--- src/rtl/ring_link_tx_if.sv ---
// Injection port of the ring link transmitter.
// The source drives data/valid; the transmitter answers with ready.
interface ring_link_tx_if #(
   parameter int FLIT_W = 20
);
   logic [FLIT_W-1:0] in_data;
   logic              in_valid;
   logic              in_ready;

   modport master (
      output in_data,
      output in_valid,
      input  in_ready
   );

   modport slave (
      input  in_data,
      input  in_valid,
      output in_ready
   );
endinterface

--- src/rtl/ring_link_tx.sv ---
// Credit-based transmitter for one hub link.
// Buffers injected flits and launches one per downstream credit.
module ring_link_tx #(
   parameter int FLIT_W    = 20,
   parameter int CREDITS   = 4,
   parameter int CNT_W     = 3,
   parameter int BUF_DEPTH = 2
) (
   input  logic              clk,
   input  logic              rst,
   ring_link_tx_if.slave     inj,
   output logic [FLIT_W-1:0] link_out,
   output logic              link_vo,
   input  logic              link_ci,
   output logic [CNT_W-1:0]  credit_cnt,
   output logic [1:0]        state,
   output logic              credit_err
);
   localparam int PTR_W = $clog2(BUF_DEPTH);
   localparam logic [PTR_W:0] DEPTH = (PTR_W+1)'(BUF_DEPTH);
   localparam logic [CNT_W-1:0] CRED_MAX = CNT_W'(CREDITS);

   typedef enum logic [1:0] {
      IDLE  = 2'b00,
      SEND  = 2'b01,
      STALL = 2'b10
   } state_t;

   state_t            st;
   logic [FLIT_W-1:0] mem [BUF_DEPTH];
   logic [PTR_W-1:0]  wr_ptr;
   logic [PTR_W-1:0]  rd_ptr;
   logic [PTR_W:0]    count;
   logic [PTR_W:0]    count_nx;
   logic              full;
   logic              push;
   logic              pop;

   assign state = st;
   assign full  = (count == DEPTH);

   // Ready looks only at the pre-edge count, never at valid.
   assign inj.in_ready = rst & ~full;

   assign push = inj.in_valid & inj.in_ready;
   assign pop  = (count != '0) & (credit_cnt != '0);

   always_comb begin
      count_nx = count;
      count_nx = count_nx + {{PTR_W{1'b0}}, push};
      count_nx = count_nx - {{PTR_W{1'b0}}, pop};
   end

   always_ff @(posedge clk) begin
      if (push) begin
         mem[wr_ptr] <= inj.in_data;
      end
   end

   always_ff @(posedge clk or negedge rst) begin
      if (!rst) begin
         wr_ptr     <= '0;
         rd_ptr     <= '0;
         count      <= '0;
         link_out   <= '0;
         link_vo    <= 1'b0;
         credit_cnt <= CRED_MAX;
         credit_err <= 1'b0;
         st         <= IDLE;
      end else begin
         count <= count_nx;
         if (push) begin
            wr_ptr <= wr_ptr + PTR_W'(1);
         end
         if (pop) begin
            link_out <= mem[rd_ptr];
            link_vo  <= 1'b1;
            rd_ptr   <= rd_ptr + PTR_W'(1);
         end else begin
            link_out <= '0;
            link_vo  <= 1'b0;
         end
         // A credit and a launch on the same edge cancel out.
         unique case ({link_ci, pop})
            2'b10: begin
               if (credit_cnt == CRED_MAX) begin
                  credit_err <= 1'b1;
               end else begin
                  credit_cnt <= credit_cnt + CNT_W'(1);
               end
            end
            2'b01: credit_cnt <= credit_cnt - CNT_W'(1);
            default: credit_cnt <= credit_cnt;
         endcase
         if (pop) begin
            st <= SEND;
         end else if (credit_cnt == '0 && count_nx != '0) begin
            st <= STALL;
         end else begin
            st <= IDLE;
         end
      end
   end
endmodule

--- src/flat_wrapper.sv ---
// flat-port wrapper written by rule: the top's interface ports become plain ports
module ring_link_tx_flat 
#(
   parameter int FLIT_W    = 20,
   parameter int CREDITS   = 4,
   parameter int CNT_W     = 3,
   parameter int BUF_DEPTH = 2
)
  (clk, rst, link_out, link_vo, link_ci, credit_cnt, state, credit_err, inj_in_data, inj_in_valid, inj_in_ready);
  ring_link_tx_if #(.FLIT_W(FLIT_W)) inj_i ();
  input  logic clk;
  input  logic rst;
  output logic [FLIT_W-1:0] link_out;
  output logic link_vo;
  input  logic link_ci;
  output logic [CNT_W-1:0] credit_cnt;
  output logic [1:0] state;
  output logic credit_err;
  input wire logic [$bits(inj_i.in_data)-1:0] inj_in_data;
  input wire logic [$bits(inj_i.in_valid)-1:0] inj_in_valid;
  output wire logic [$bits(inj_i.in_ready)-1:0] inj_in_ready;
  assign inj_i.in_data = inj_in_data;
  assign inj_i.in_valid = inj_in_valid;
  assign inj_in_ready = inj_i.in_ready;
  ring_link_tx #(.FLIT_W(FLIT_W), .CREDITS(CREDITS), .CNT_W(CNT_W), .BUF_DEPTH(BUF_DEPTH)) u_core (.clk(clk), .rst(rst), .inj(inj_i), .link_out(link_out), .link_vo(link_vo), .link_ci(link_ci), .credit_cnt(credit_cnt), .state(state), .credit_err(credit_err));
endmodule
--- config.mk ---
export PLATFORM = ihp-sg13g2
export DESIGN_NAME = ring_link_tx_flat
export DESIGN_NICKNAME = d
export VERILOG_FILES = /design/src/rtl/ring_link_tx_if.sv /design/src/rtl/ring_link_tx.sv /design/src/flat_wrapper.sv
export SDC_FILE = /design/constraint.sdc
export NUM_CORES = 1
export LEC_CHECK = 0
export ABC_CLOCK_PERIOD_IN_PS = 820
export BUFFER_PORTS_ARGS = -buffer_cell sg13g2_buf_4
export CAP_MARGIN = 20
export CORE_ASPECT_RATIO = 0.7
export CORE_MARGIN = 35
export CORE_UTILIZATION = 50
export CTS_BUF_LIST = sg13g2_buf_16
export DETAILED_ROUTE_END_ITERATION = 12
export PLACE_DENSITY = 0.77
export SLEW_MARGIN = 10
export SYNTH_ARGS = -nofsm -noshare
export SYNTH_HDL_FRONTEND = slang
export SYNTH_SLANG_ARGS = --single-unit
--- constraint.sdc ---
create_clock -name clk -period 0.82 [get_ports clk]
set_input_delay 0.082 -clock clk [delete_from_list [all_inputs] [get_ports clk]]
set_output_delay 0.082 -clock clk [all_outputs]
set_load 0.1 [all_outputs]
==> run metrics, run 1 <==
syn_area_per_cell=22.91 um^2; clk sink count=70; worst slack, placed=-0.1081 ns; routed vias=2000; Metal4 WL=184 um; Req. time, crit path=0.91 ns; Fmax achieved=1.080 GHz; sequential area share after synthesis=64.79%; peak supply drop=20.17 mV; Final Max Slew Viols=0; # H-tree levels=4; synth-to-layout area growth=45.42%; Worst EP arrival=1.02 ns; worst skew pair latency=0.21 ns; GPL Wtd Cong=0.4990; clock skew after layout=0.004033 ns; IO Pins=52; run status=finished with violations; clock buffer depth=2; Hold WS=0.06518 ns; count leader, synth=dfrbpq_1; Tap Cells=0; initial antenna violation count=0; Tightest Hold Check Type=input pin to flip-flop; top post-synthesis cells by count=70 x dfrbpq_1, 40 x mux2_1, 24 x a21oi_1; unrepaired setup endpoints after global routing=true; Vias/cell=5.249; Filler cells=407; P per Cell Area=2215 nW/um^2; grt ovf=0; crit end category=flip-flop; min Tclk post-route=0.9259 ns; Post-Route Utilization=75.32%; measured slew at the worst slew-check pin=0.2496 ns; largest net degree at the start of global routing=17; Pwr Total=0.01705 W; initial core utilization=51.79%; CTS tree=done; DRT antenna net count=0; # setup viols final=47; Slew HR=90.05%; wire per inst=26.52 um; Setup crit start kind=flip-flop; Nets=392; fraction of layout cells with a size suffix above 1=27.56%; final wirelength=10.11 mm; area fraction of the dominant cell type after synthesis=64.79%; cell taking the most area after synthesis=dfrbpq_1; prevailing post-synth register cell=dfrbpq_1; final setup margin=-0.1059 ns; core area=10220 um^2; DR pass1 iterations=4; Synth Register Bits=70; Die W=193.0 um; Fin. Hold Viols=0; Tcrit/Tclk final=112.9%; first-pass GRT wire length=14.85 mm; cells after synthesis=231; Ys Warns=1; clock transition at the registers of the reported paths=0.02 ns; Clock Tree Root=buf_16; TNS Setup=-3.077 ns; antenna cell count=0; Syn Std Cell Area=5293 um^2; post-DP HPWL=7.441 mm; Chip Height=156.1 um; row cnt=22; worst-path fanout max=8; die area=30120 um^2; max cap viols=0; WL Metal3=3.936 mm; initial DRC count=89; drt drc=0; DRT Metal2 WL=5.985 mm; CTS Buf Count=17; violated checks=max-fanout violations, negative setup slack; Synth area leaders=dfrbpq_1 65%, mux2_1 14%, a21oi_1 4.1%, nor2b_1 3.9%, nor2_1 3.0%; GRT Total Usage=4.554%; vias in the first global route=2125; crit path kind=flip-flop to flip-flop; max-fanout violation count=1; Yosys cell types=28; Leak=234.9 nW; I/O Buffers=51
## cells in the final DEF, fill, tap and decap left out
| cell | netlist | final |
|---|---|---|
| tiehi | 1 | 40 |
| o21ai_1 | 6 | 6 |
| a221oi_1 | 2 | 2 |
| buf_1 | 6 | 18 |
| nor2_2 | 2 | 2 |
| nand3_1 | 3 | 3 |
| nor2_1 | 22 | 22 |
| nor4_2 | 0 | 1 |
| a21oi_1 | 24 | 24 |
| mux2_1 | 40 | 40 |
| nand2b_1 | 2 | 2 |
| xnor2_1 | 1 | 1 |
| nand2_1 | 3 | 3 |
| nand4_1 | 2 | 2 |
| and4_1 | 1 | 1 |
| buf_16 | 0 | 21 |
| nor3_1 | 2 | 2 |
| nor2b_2 | 2 | 3 |
| inv_1 | 3 | 17 |
| and2_1 | 3 | 3 |
| nor3_2 | 1 | 1 |
| a22oi_1 | 2 | 2 |
| buf_2 | 2 | 6 |
| buf_8 | 3 | 12 |
| nor2b_1 | 23 | 22 |
| buf_4 | 2 | 52 |
| inv_2 | 0 | 1 |
| dfrbpq_2 | 0 | 5 |
| and3_1 | 1 | 1 |
| dfrbpq_1 | 70 | 65 |
| nand2_2 | 1 | 1 |
## final cells by class
cell class                 count  area, um^2  area share [%]
inverter                       3       18.14          0.2357
tie                           40       290.3           3.772
timing repair buffer          92        1404           18.25
multi-input combinational    144        1693           21.99
clock buffer                  17       771.1           10.02
sequential                    70        3438           44.67
clock inverter                15       81.65           1.061
## through the flow
stage / cell area [um^2] / cells
detailed placement: 6672 / 344
global route: 7697 / 381
CTS: 7640 / 379
finish: 7697 / 381
global placement: 6672 / 344
floorplan: 5590 / 270
## final timing paths
kind	startpoint	to	slack (ns)	cells past startpoint
setup / recovery	u_core.count[1]	u_core.mem[1][13]	-0.11	6
hold / removal	inj_in_data[16]	u_core.mem[1][16]	0.07	2
setup reg to reg	u_core.count[1]	u_core.mem[1][13]	-0.11	6
hold reg to reg	u_core.credit_err	u_core.credit_err	0.30	1
max in group asynchronous	rst	u_core.link_out[11]	0.32	3
min in group asynchronous	rst	u_core.credit_err	0.14	2
## power by group
part           total, W  internal, W  switching (W)
clock network   0.00426      0.00304        0.00122
logic           0.00557      0.00220        0.00337
registers       0.00722      0.00674       0.000482
## worst max-delay path, stage by stage (launching register included)
cell	delay, ns
dfrbpq_2	0.18
nor2b_2	0.14
nor2b_2	0.05
nand3_1	0.05
buf_4	0.13
buf_8	0.10
mux2_1	0.16
## sequential cells by signal, indices dropped and copies added, names as in the netlist
name and flops:
u_core.credit_cnt 3, u_core.rd_ptr 1, u_core.count 2, u_core.mem 40, u_core.credit_err 1, u_core.link_out 20
u_core.state 2, u_core.wr_ptr 1
## routing by layer
metal	vias to the layer above	share of wire, %	track usage, %
Metal5	-	0	0
Metal4	0	1.8	0
Metal3	34	39	6.860
Metal2	868	59	11.90
Metal1	1098	-	-
## logic make-up after synthesis
logic type / after synthesis / synth area share [%]
AO/OA/AOI/OAI: 34 / 6.101
XOR/XNOR: 1 / 0.2743
buffers and inverters: 16 / 3.360
flip-flops: 70 / 64.79
multiplexers: 40 / 13.71
other: 1 / 0.1371
AND/OR/NAND/NOR: 69 / 11.62
## what timing repair did
action / in CTS / in global routing
gates cloned: 0 / 0
setup endpoints to repair: 48 / 66
pin swaps: 2 / 3
gates resized for setup: 8 / 6
hold buffers: 0 / 0
setup buffers: 3 / 2
No activity file was read; power rests on OpenSTA's default activity.
==> run 2: changes to the inputs <==
--- a/config.mk
+++ b/config.mk
@@ -10,10 +10,9 @@
 export CAP_MARGIN = 20
 export CORE_ASPECT_RATIO = 0.7
 export CORE_MARGIN = 35
-export CORE_UTILIZATION = 50
+export CORE_UTILIZATION = 30
 export CTS_BUF_LIST = sg13g2_buf_16
 export DETAILED_ROUTE_END_ITERATION = 12
-export PLACE_DENSITY = 0.77
 export SLEW_MARGIN = 10
 export SYNTH_ARGS = -nofsm -noshare
 export SYNTH_HDL_FRONTEND = slang
==> run 2 against run 1 <==
The flow still finishes with violations (max-fanout violations, negative setup slack). Flip-flop and latch count is the same. Sequential share of layout area shrank 0.90 points. Via count grew 1.7%. Final cell count grew 3.1%. Clock power is essentially flat. Clock skew grew 0.00056 ns. Design area grew 2.1%. First-iteration DRC count shrank 22%. Clock-buffer cell count is the same. Total power grew 0.89%. Sequential power is essentially flat. Largest cell class unchanged.
==> run metrics, run 2 (same netlist as run 1, synthesis figures left out) <==
DRT Metal2 WL=6.129 mm; run status=finished with violations; P per Cell Area=2189 nW/um^2; I/O Buffers=51; WL Metal3=4.199 mm; core area=16770 um^2; most frequent cells in the layout=64 x dfrbpq_1, 49 x buf_4, 40 x mux2_1, 40 x tiehi, 24 x a21oi_1; # H-tree levels=4; clock buffer depth=2; TNS Setup=-4.011 ns; Worst EP arrival=1.03 ns; Req. time, crit path=0.91 ns; Die W=228.8 um; IO Pins=52; first-pass GRT wire length=15.83 mm; crit end category=flip-flop; final setup margin=-0.1177 ns; worst skew pair latency=0.21 ns; final non-filler cell total=393; unrepaired setup endpoints after global routing=true; clk sink count=70; grt ovf=0; measured slew at the worst slew-check pin=0.2710 ns; Slew HR=89.19%; row cnt=28; max cap viols=0; drt drc=0; Tightest Hold Check Type=input pin to flip-flop; clock transition at the registers of the reported paths=0.02 ns; initial core utilization=31.57%; vias in the first global route=2194; final wirelength=10.51 mm; Filler cells=943; initial DRC count=69; Clock Tree Root=buf_16; antenna cell count=0; Tap Cells=0; worst-path fanout max=7; Nets=404; clock skew after layout=0.004594 ns; Vias/cell=5.176; Leak=630.6 nW; largest net degree at the start of global routing=17; violated checks=max-fanout violations, negative setup slack; Chip Height=181.1 um; Pwr Total=0.01720 W; DR pass1 iterations=4; CTS Buf Count=17; initial antenna violation count=0; Final Max Slew Viols=0; Largest register FFs=40; DRT antenna net count=0; dpl cells=346; fraction of layout cells with a size suffix above 1=28.50%; peak supply drop=39.24 mV; Tcrit/Tclk final=114.4%; Fin. Hold Viols=0; crit path kind=flip-flop to flip-flop; Largest regs=u_core.mem x40, u_core.link_out x20, u_core.credit_cnt x3; Setup crit start kind=flip-flop; commonest non-fill, non-tap cell in the layout=dfrbpq_1; Metal4 WL=178 um; CTS tree=done; Biggest register=u_core.mem; die area=41430 um^2; min Tclk post-route=0.9377 ns; routed vias=2034; top layer in use=Metal4; max-fanout violation count=1; GRT Total Usage=3.483%; Fmax achieved=1.066 GHz; # setup viols final=58; Hold Buf Count CTS=0; GPL Wtd Cong=0.4806; wire per inst=26.74 um; post-DP HPWL=7.970 mm; synth-to-layout area growth=48.47%
-- run 2: changes by cell type in the layout (fill, tap and decap cells not counted) --
cell / delta
dfrbpq_1: -1
buf_8: +6
buf_2: +4
nor4_1: +1
nor4_2: -1
buf_4: -3
dfrbpq_2: +1
buf_1: +5
-- run 2: cell type report --
cell class | instances | area [um^2] | share of cell area (%)
sequential | 70 | 3440 | 43.78
clock buffer | 17 | 771.1 | 9.813
timing repair buffer | 104 | 1575 | 20.04
inverter | 3 | 18.14 | 0.2309
clock inverter | 15 | 81.65 | 1.039
tie | 40 | 290.3 | 3.694
multi-input combinational | 144 | 1682 | 21.40
-- run 2: power by group --
part	switching (W)	total, W	internal, W
Combinational	0.00338	0.00574	0.00236
Clock	0.00122	0.00426	0.00304
Sequential	0.000456	0.00719	0.00674
Total	0.00506	0.0172	0.0121
-- run 2: final timing paths --
check                                            to  cells past startpoint               from  slack, ns
worst max-delay path               u_core.mem[0][5]                      6    u_core.count[1]      -0.12
worst min-delay path              u_core.mem[0][10]                      2    inj_in_data[10]       0.07
worst max register to register     u_core.mem[0][5]                      6    u_core.count[1]      -0.12
worst min register to register    u_core.credit_err                      1  u_core.credit_err       0.29
max in group asynchronous       u_core.link_out[10]                      3                rst       0.24
min in group asynchronous             u_core.wr_ptr                      2                rst       0.18
-- run 2: metrics by stage --
step                instance area [um^2]  hold WS [ns]  setup WS [ns]  util [%]
global route                        7858       0.03944        -0.1545     46.87
finish                              7858       0.06633        -0.1177     46.87
detailed placement                  6635        0.2824        -0.1247     39.58
CTS                                 7680       0.04431        -0.1036     45.81
global placement                    6635        0.2819       -0.09524     39.58
floorplan                           5590        0.1790        -0.3994         -
-- run 2: layer usage --
metal	global-route usage, %	vias up
Metal1	-	1122
Metal2	9.023	871
Metal3	5.264	41
Metal4	0	0
Metal5	0	-
-- run 2: what timing repair did --
| item | CTS | global route |
|---|---|---|
| resized for setup | 13 | 19 |
| endpoints found under the setup margin | 61 | 69 |
| pin swaps | 4 | 4 |
| setup buffers | 6 | 11 |
-- run 2: worst max-delay path: stages (launching register included) --
cell	delay (ns)
dfrbpq_2	0.18
nor2b_2	0.09
buf_2	0.08
nor3_2	0.11
buf_2	0.12
buf_8	0.08
mux2_1	0.16
==> run 3: changes to the inputs <==
--- a/config.mk
+++ b/config.mk
@@ -6,13 +6,14 @@
 export NUM_CORES = 1
 export LEC_CHECK = 0
 export ABC_CLOCK_PERIOD_IN_PS = 820
-export BUFFER_PORTS_ARGS = -buffer_cell sg13g2_buf_4
 export CAP_MARGIN = 20
 export CORE_ASPECT_RATIO = 0.7
 export CORE_MARGIN = 35
 export CORE_UTILIZATION = 30
 export CTS_BUF_LIST = sg13g2_buf_16
 export DETAILED_ROUTE_END_ITERATION = 12
+export DONT_BUFFER_PORTS = 1
+export SETUP_SLACK_MARGIN = 0.3
 export SLEW_MARGIN = 10
 export SYNTH_ARGS = -nofsm -noshare
 export SYNTH_HDL_FRONTEND = slang
==> run 3 against run 2 <==
The flow finishes with violations (negative hold slack, max-fanout violations, negative setup slack). Setup slack gained 0.022 ns. Total power grew 11%. Utilization grew 4.8 points. Global-route usage is essentially flat.
==> run metrics, run 3 (same netlist as run 1, synthesis figures left out) <==
initial antenna violation count=0; final setup margin=-0.09607 ns; Chip Height=181.1 um; Die W=228.8 um; crit-path most repeated cell=buf_1; crit end category=flip-flop; clock buffer depth=2; DR pass1 iterations=4; initial core utilization=31.57%; # setup viols final=55; Sw Share=28.11%; final instance area=8666 um^2; synth-to-layout area growth=63.73%; CP Cell Sequence=buf_1 -> buf_8 -> nor2_2 -> and3_1 -> buf_1 -> a221oi_1; clock transition at the registers of the reported paths=0.02 ns; Req. time, crit path=0.90 ns; Clk pwr share=22.4%; antenna cell count=0; GPL Wtd Cong=0.5029; Nets=404; dpl cells=318; peak supply drop=17.14 mV; FF-to-FF Start=u_core.count[1]; vias in the first global route=2166; drt drc=0; Critical Path Max Stage Delay=0.18 ns; # H-tree levels=4; final non-filler cell total=393; Hold WS=-0.02933 ns; most frequent cells in the layout=50 x dfrbpq_1, 42 x buf_16, 40 x mux2_1, 40 x tiehi, 26 x buf_8; placed instance area=6222 um^2; core area=16770 um^2; worst skew pair latency=0.21 ns; Clock Tree Root=buf_16; IO Pins=52; fraction of layout cells with a size suffix above 1=26.21%; clock skew after layout=0.003402 ns; clk sink count=70; violated checks=negative hold slack, max-fanout violations, negative setup slack; R2R depth=6; max cap viols=0; GRT Total Usage=3.463%; max-fanout violation count=1; Fmax achieved=1.092 GHz; Leak=616.4 nW; Vias/cell=5.219; reg-to-reg critical path endpoint=u_core.credit_cnt[1]; unrepaired setup endpoints after global routing=true; routed vias=2051; first-pass GRT wire length=15.66 mm; Tcrit/Tclk final=111.7%; measured slew at the worst slew-check pin=0.1757 ns; Largest regs=u_core.mem x40, u_core.link_out x20, u_core.credit_cnt x3; CP max stage cell=dfrbpq_2; Pwr Total=0.01907 W; row cnt=28; I/O Buffers=0; register-to-register setup slack=-0.1 ns; P per Cell Area=2200 nW/um^2; initial DRC count=71; Tap Cells=0; crit-path leading delay family=simple AND/OR/NAND/NOR gates; Worst Path Buf+Inv=3; largest net degree at the start of global routing=34; run status=finished with violations; Largest register FFs=40; Setup crit start kind=flip-flop; Worst EP arrival=1.00 ns; Tightest Hold Check Type=input pin to asynchronous set/reset pin; Final Max Slew Viols=0; CTS Buf Count=17; Slew HR=92.99%; wire per inst=26.93 um; worst-path fanout max=6; switching power total=0.005359 W; Power Internal=0.01371 W; Biggest register=u_core.mem; min Tclk post-route=0.9161 ns; commonest non-fill, non-tap cell in the layout=dfrbpq_1; final wirelength=10.58 mm; post-DP HPWL=7.416 mm; grt ovf=0; DRT antenna net count=0; Filler cells=857; CTS tree=done; sequential share of power=39.3%; combinational power share=38.4%; die area=41430 um^2; Fin. Hold Viols=30; crit path kind=flip-flop to flip-flop
## run 3: cell types whose count changed in the layout (fill, tap and decap cells not counted), sizes merged
| cell | delta |
|---|---|
| buf | -22 |
| dlygate4sd3 | +22 |
## run 3: area by class of cell
cell class                 instances  area [um^2]  share of cell area [%]
clock inverter                    15        81.65                  0.9422
tie                               40        290.3                   3.350
inverter                           3        29.03                  0.3350
multi-input combinational        144         1686                   19.45
timing repair buffer             104         2342                   27.03
clock buffer                      17        771.1                   8.899
sequential                        70         3466                   39.99
## run 3: timing repair
action	4_1_cts	5_1_grt
hold endpoints to repair	55	13
pin swaps	5	5
resized for setup	83	30
setup buffers	15	6
endpoints found under the setup margin	98	98
hold buffers	21	1
## run 3: how the worst max path moves through the flow
stage | slack, ns | cells after the start | endpoint | startpoint
after global routing | -0.15 | 6 | u_core.mem[1][3] | u_core.count[1]
after CTS | -0.1 | 6 | u_core.mem[0][7] | u_core.count[1]
after detailed placement | -0.20 | 5 | u_core.mem[1][14] | u_core.count[1]
after floorplan | -0.40 | 6 | u_core.mem[1][0] | u_core.count[0]
after global placement | -0.18 | 5 | u_core.mem[1][6] | u_core.count[1]
final | -0.1 | 6 | u_core.credit_cnt[1] | u_core.count[1]
## run 3: power by group through the flow
stage	Sequential [W]	Clock (W)	Combinational [W]
2_1_floorplan	0.00902	0	0.00191
3_3_place_gp	0.00722	0	0.00511
3_5_place_dp	0.00725	0	0.00518
4_1_cts	0.00740	0.00434	0.00682
5_1_grt	0.00761	0.00447	0.00770
6_report	0.00749	0.00426	0.00731
## run 3: per-layer routing
metal | track usage (%) | wire length, um | vias up
Metal1 | - | - | 1124
Metal2 | 8.277 | 5884 | 901
Metal3 | 5.778 | 4622 | 26
Metal4 | 0.02044 | 76 | 0
Metal5 | 0 | 0 | -
## run 3: metrics by stage
step	worst slack [ns]	TNS (ns)	hold slack [ns]	util, %
after floorplan	-0.3994	-12.29	0.1790	-
final	-0.09607	-3.424	-0.02933	51.69
after CTS	-0.09680	-3.027	-0.03051	49.51
after global routing	-0.1506	-6.431	-0.03657	51.69
after global placement	-0.1814	-5.553	0.2100	37.11
after detailed placement	-0.2036	-6.312	0.2082	37.11
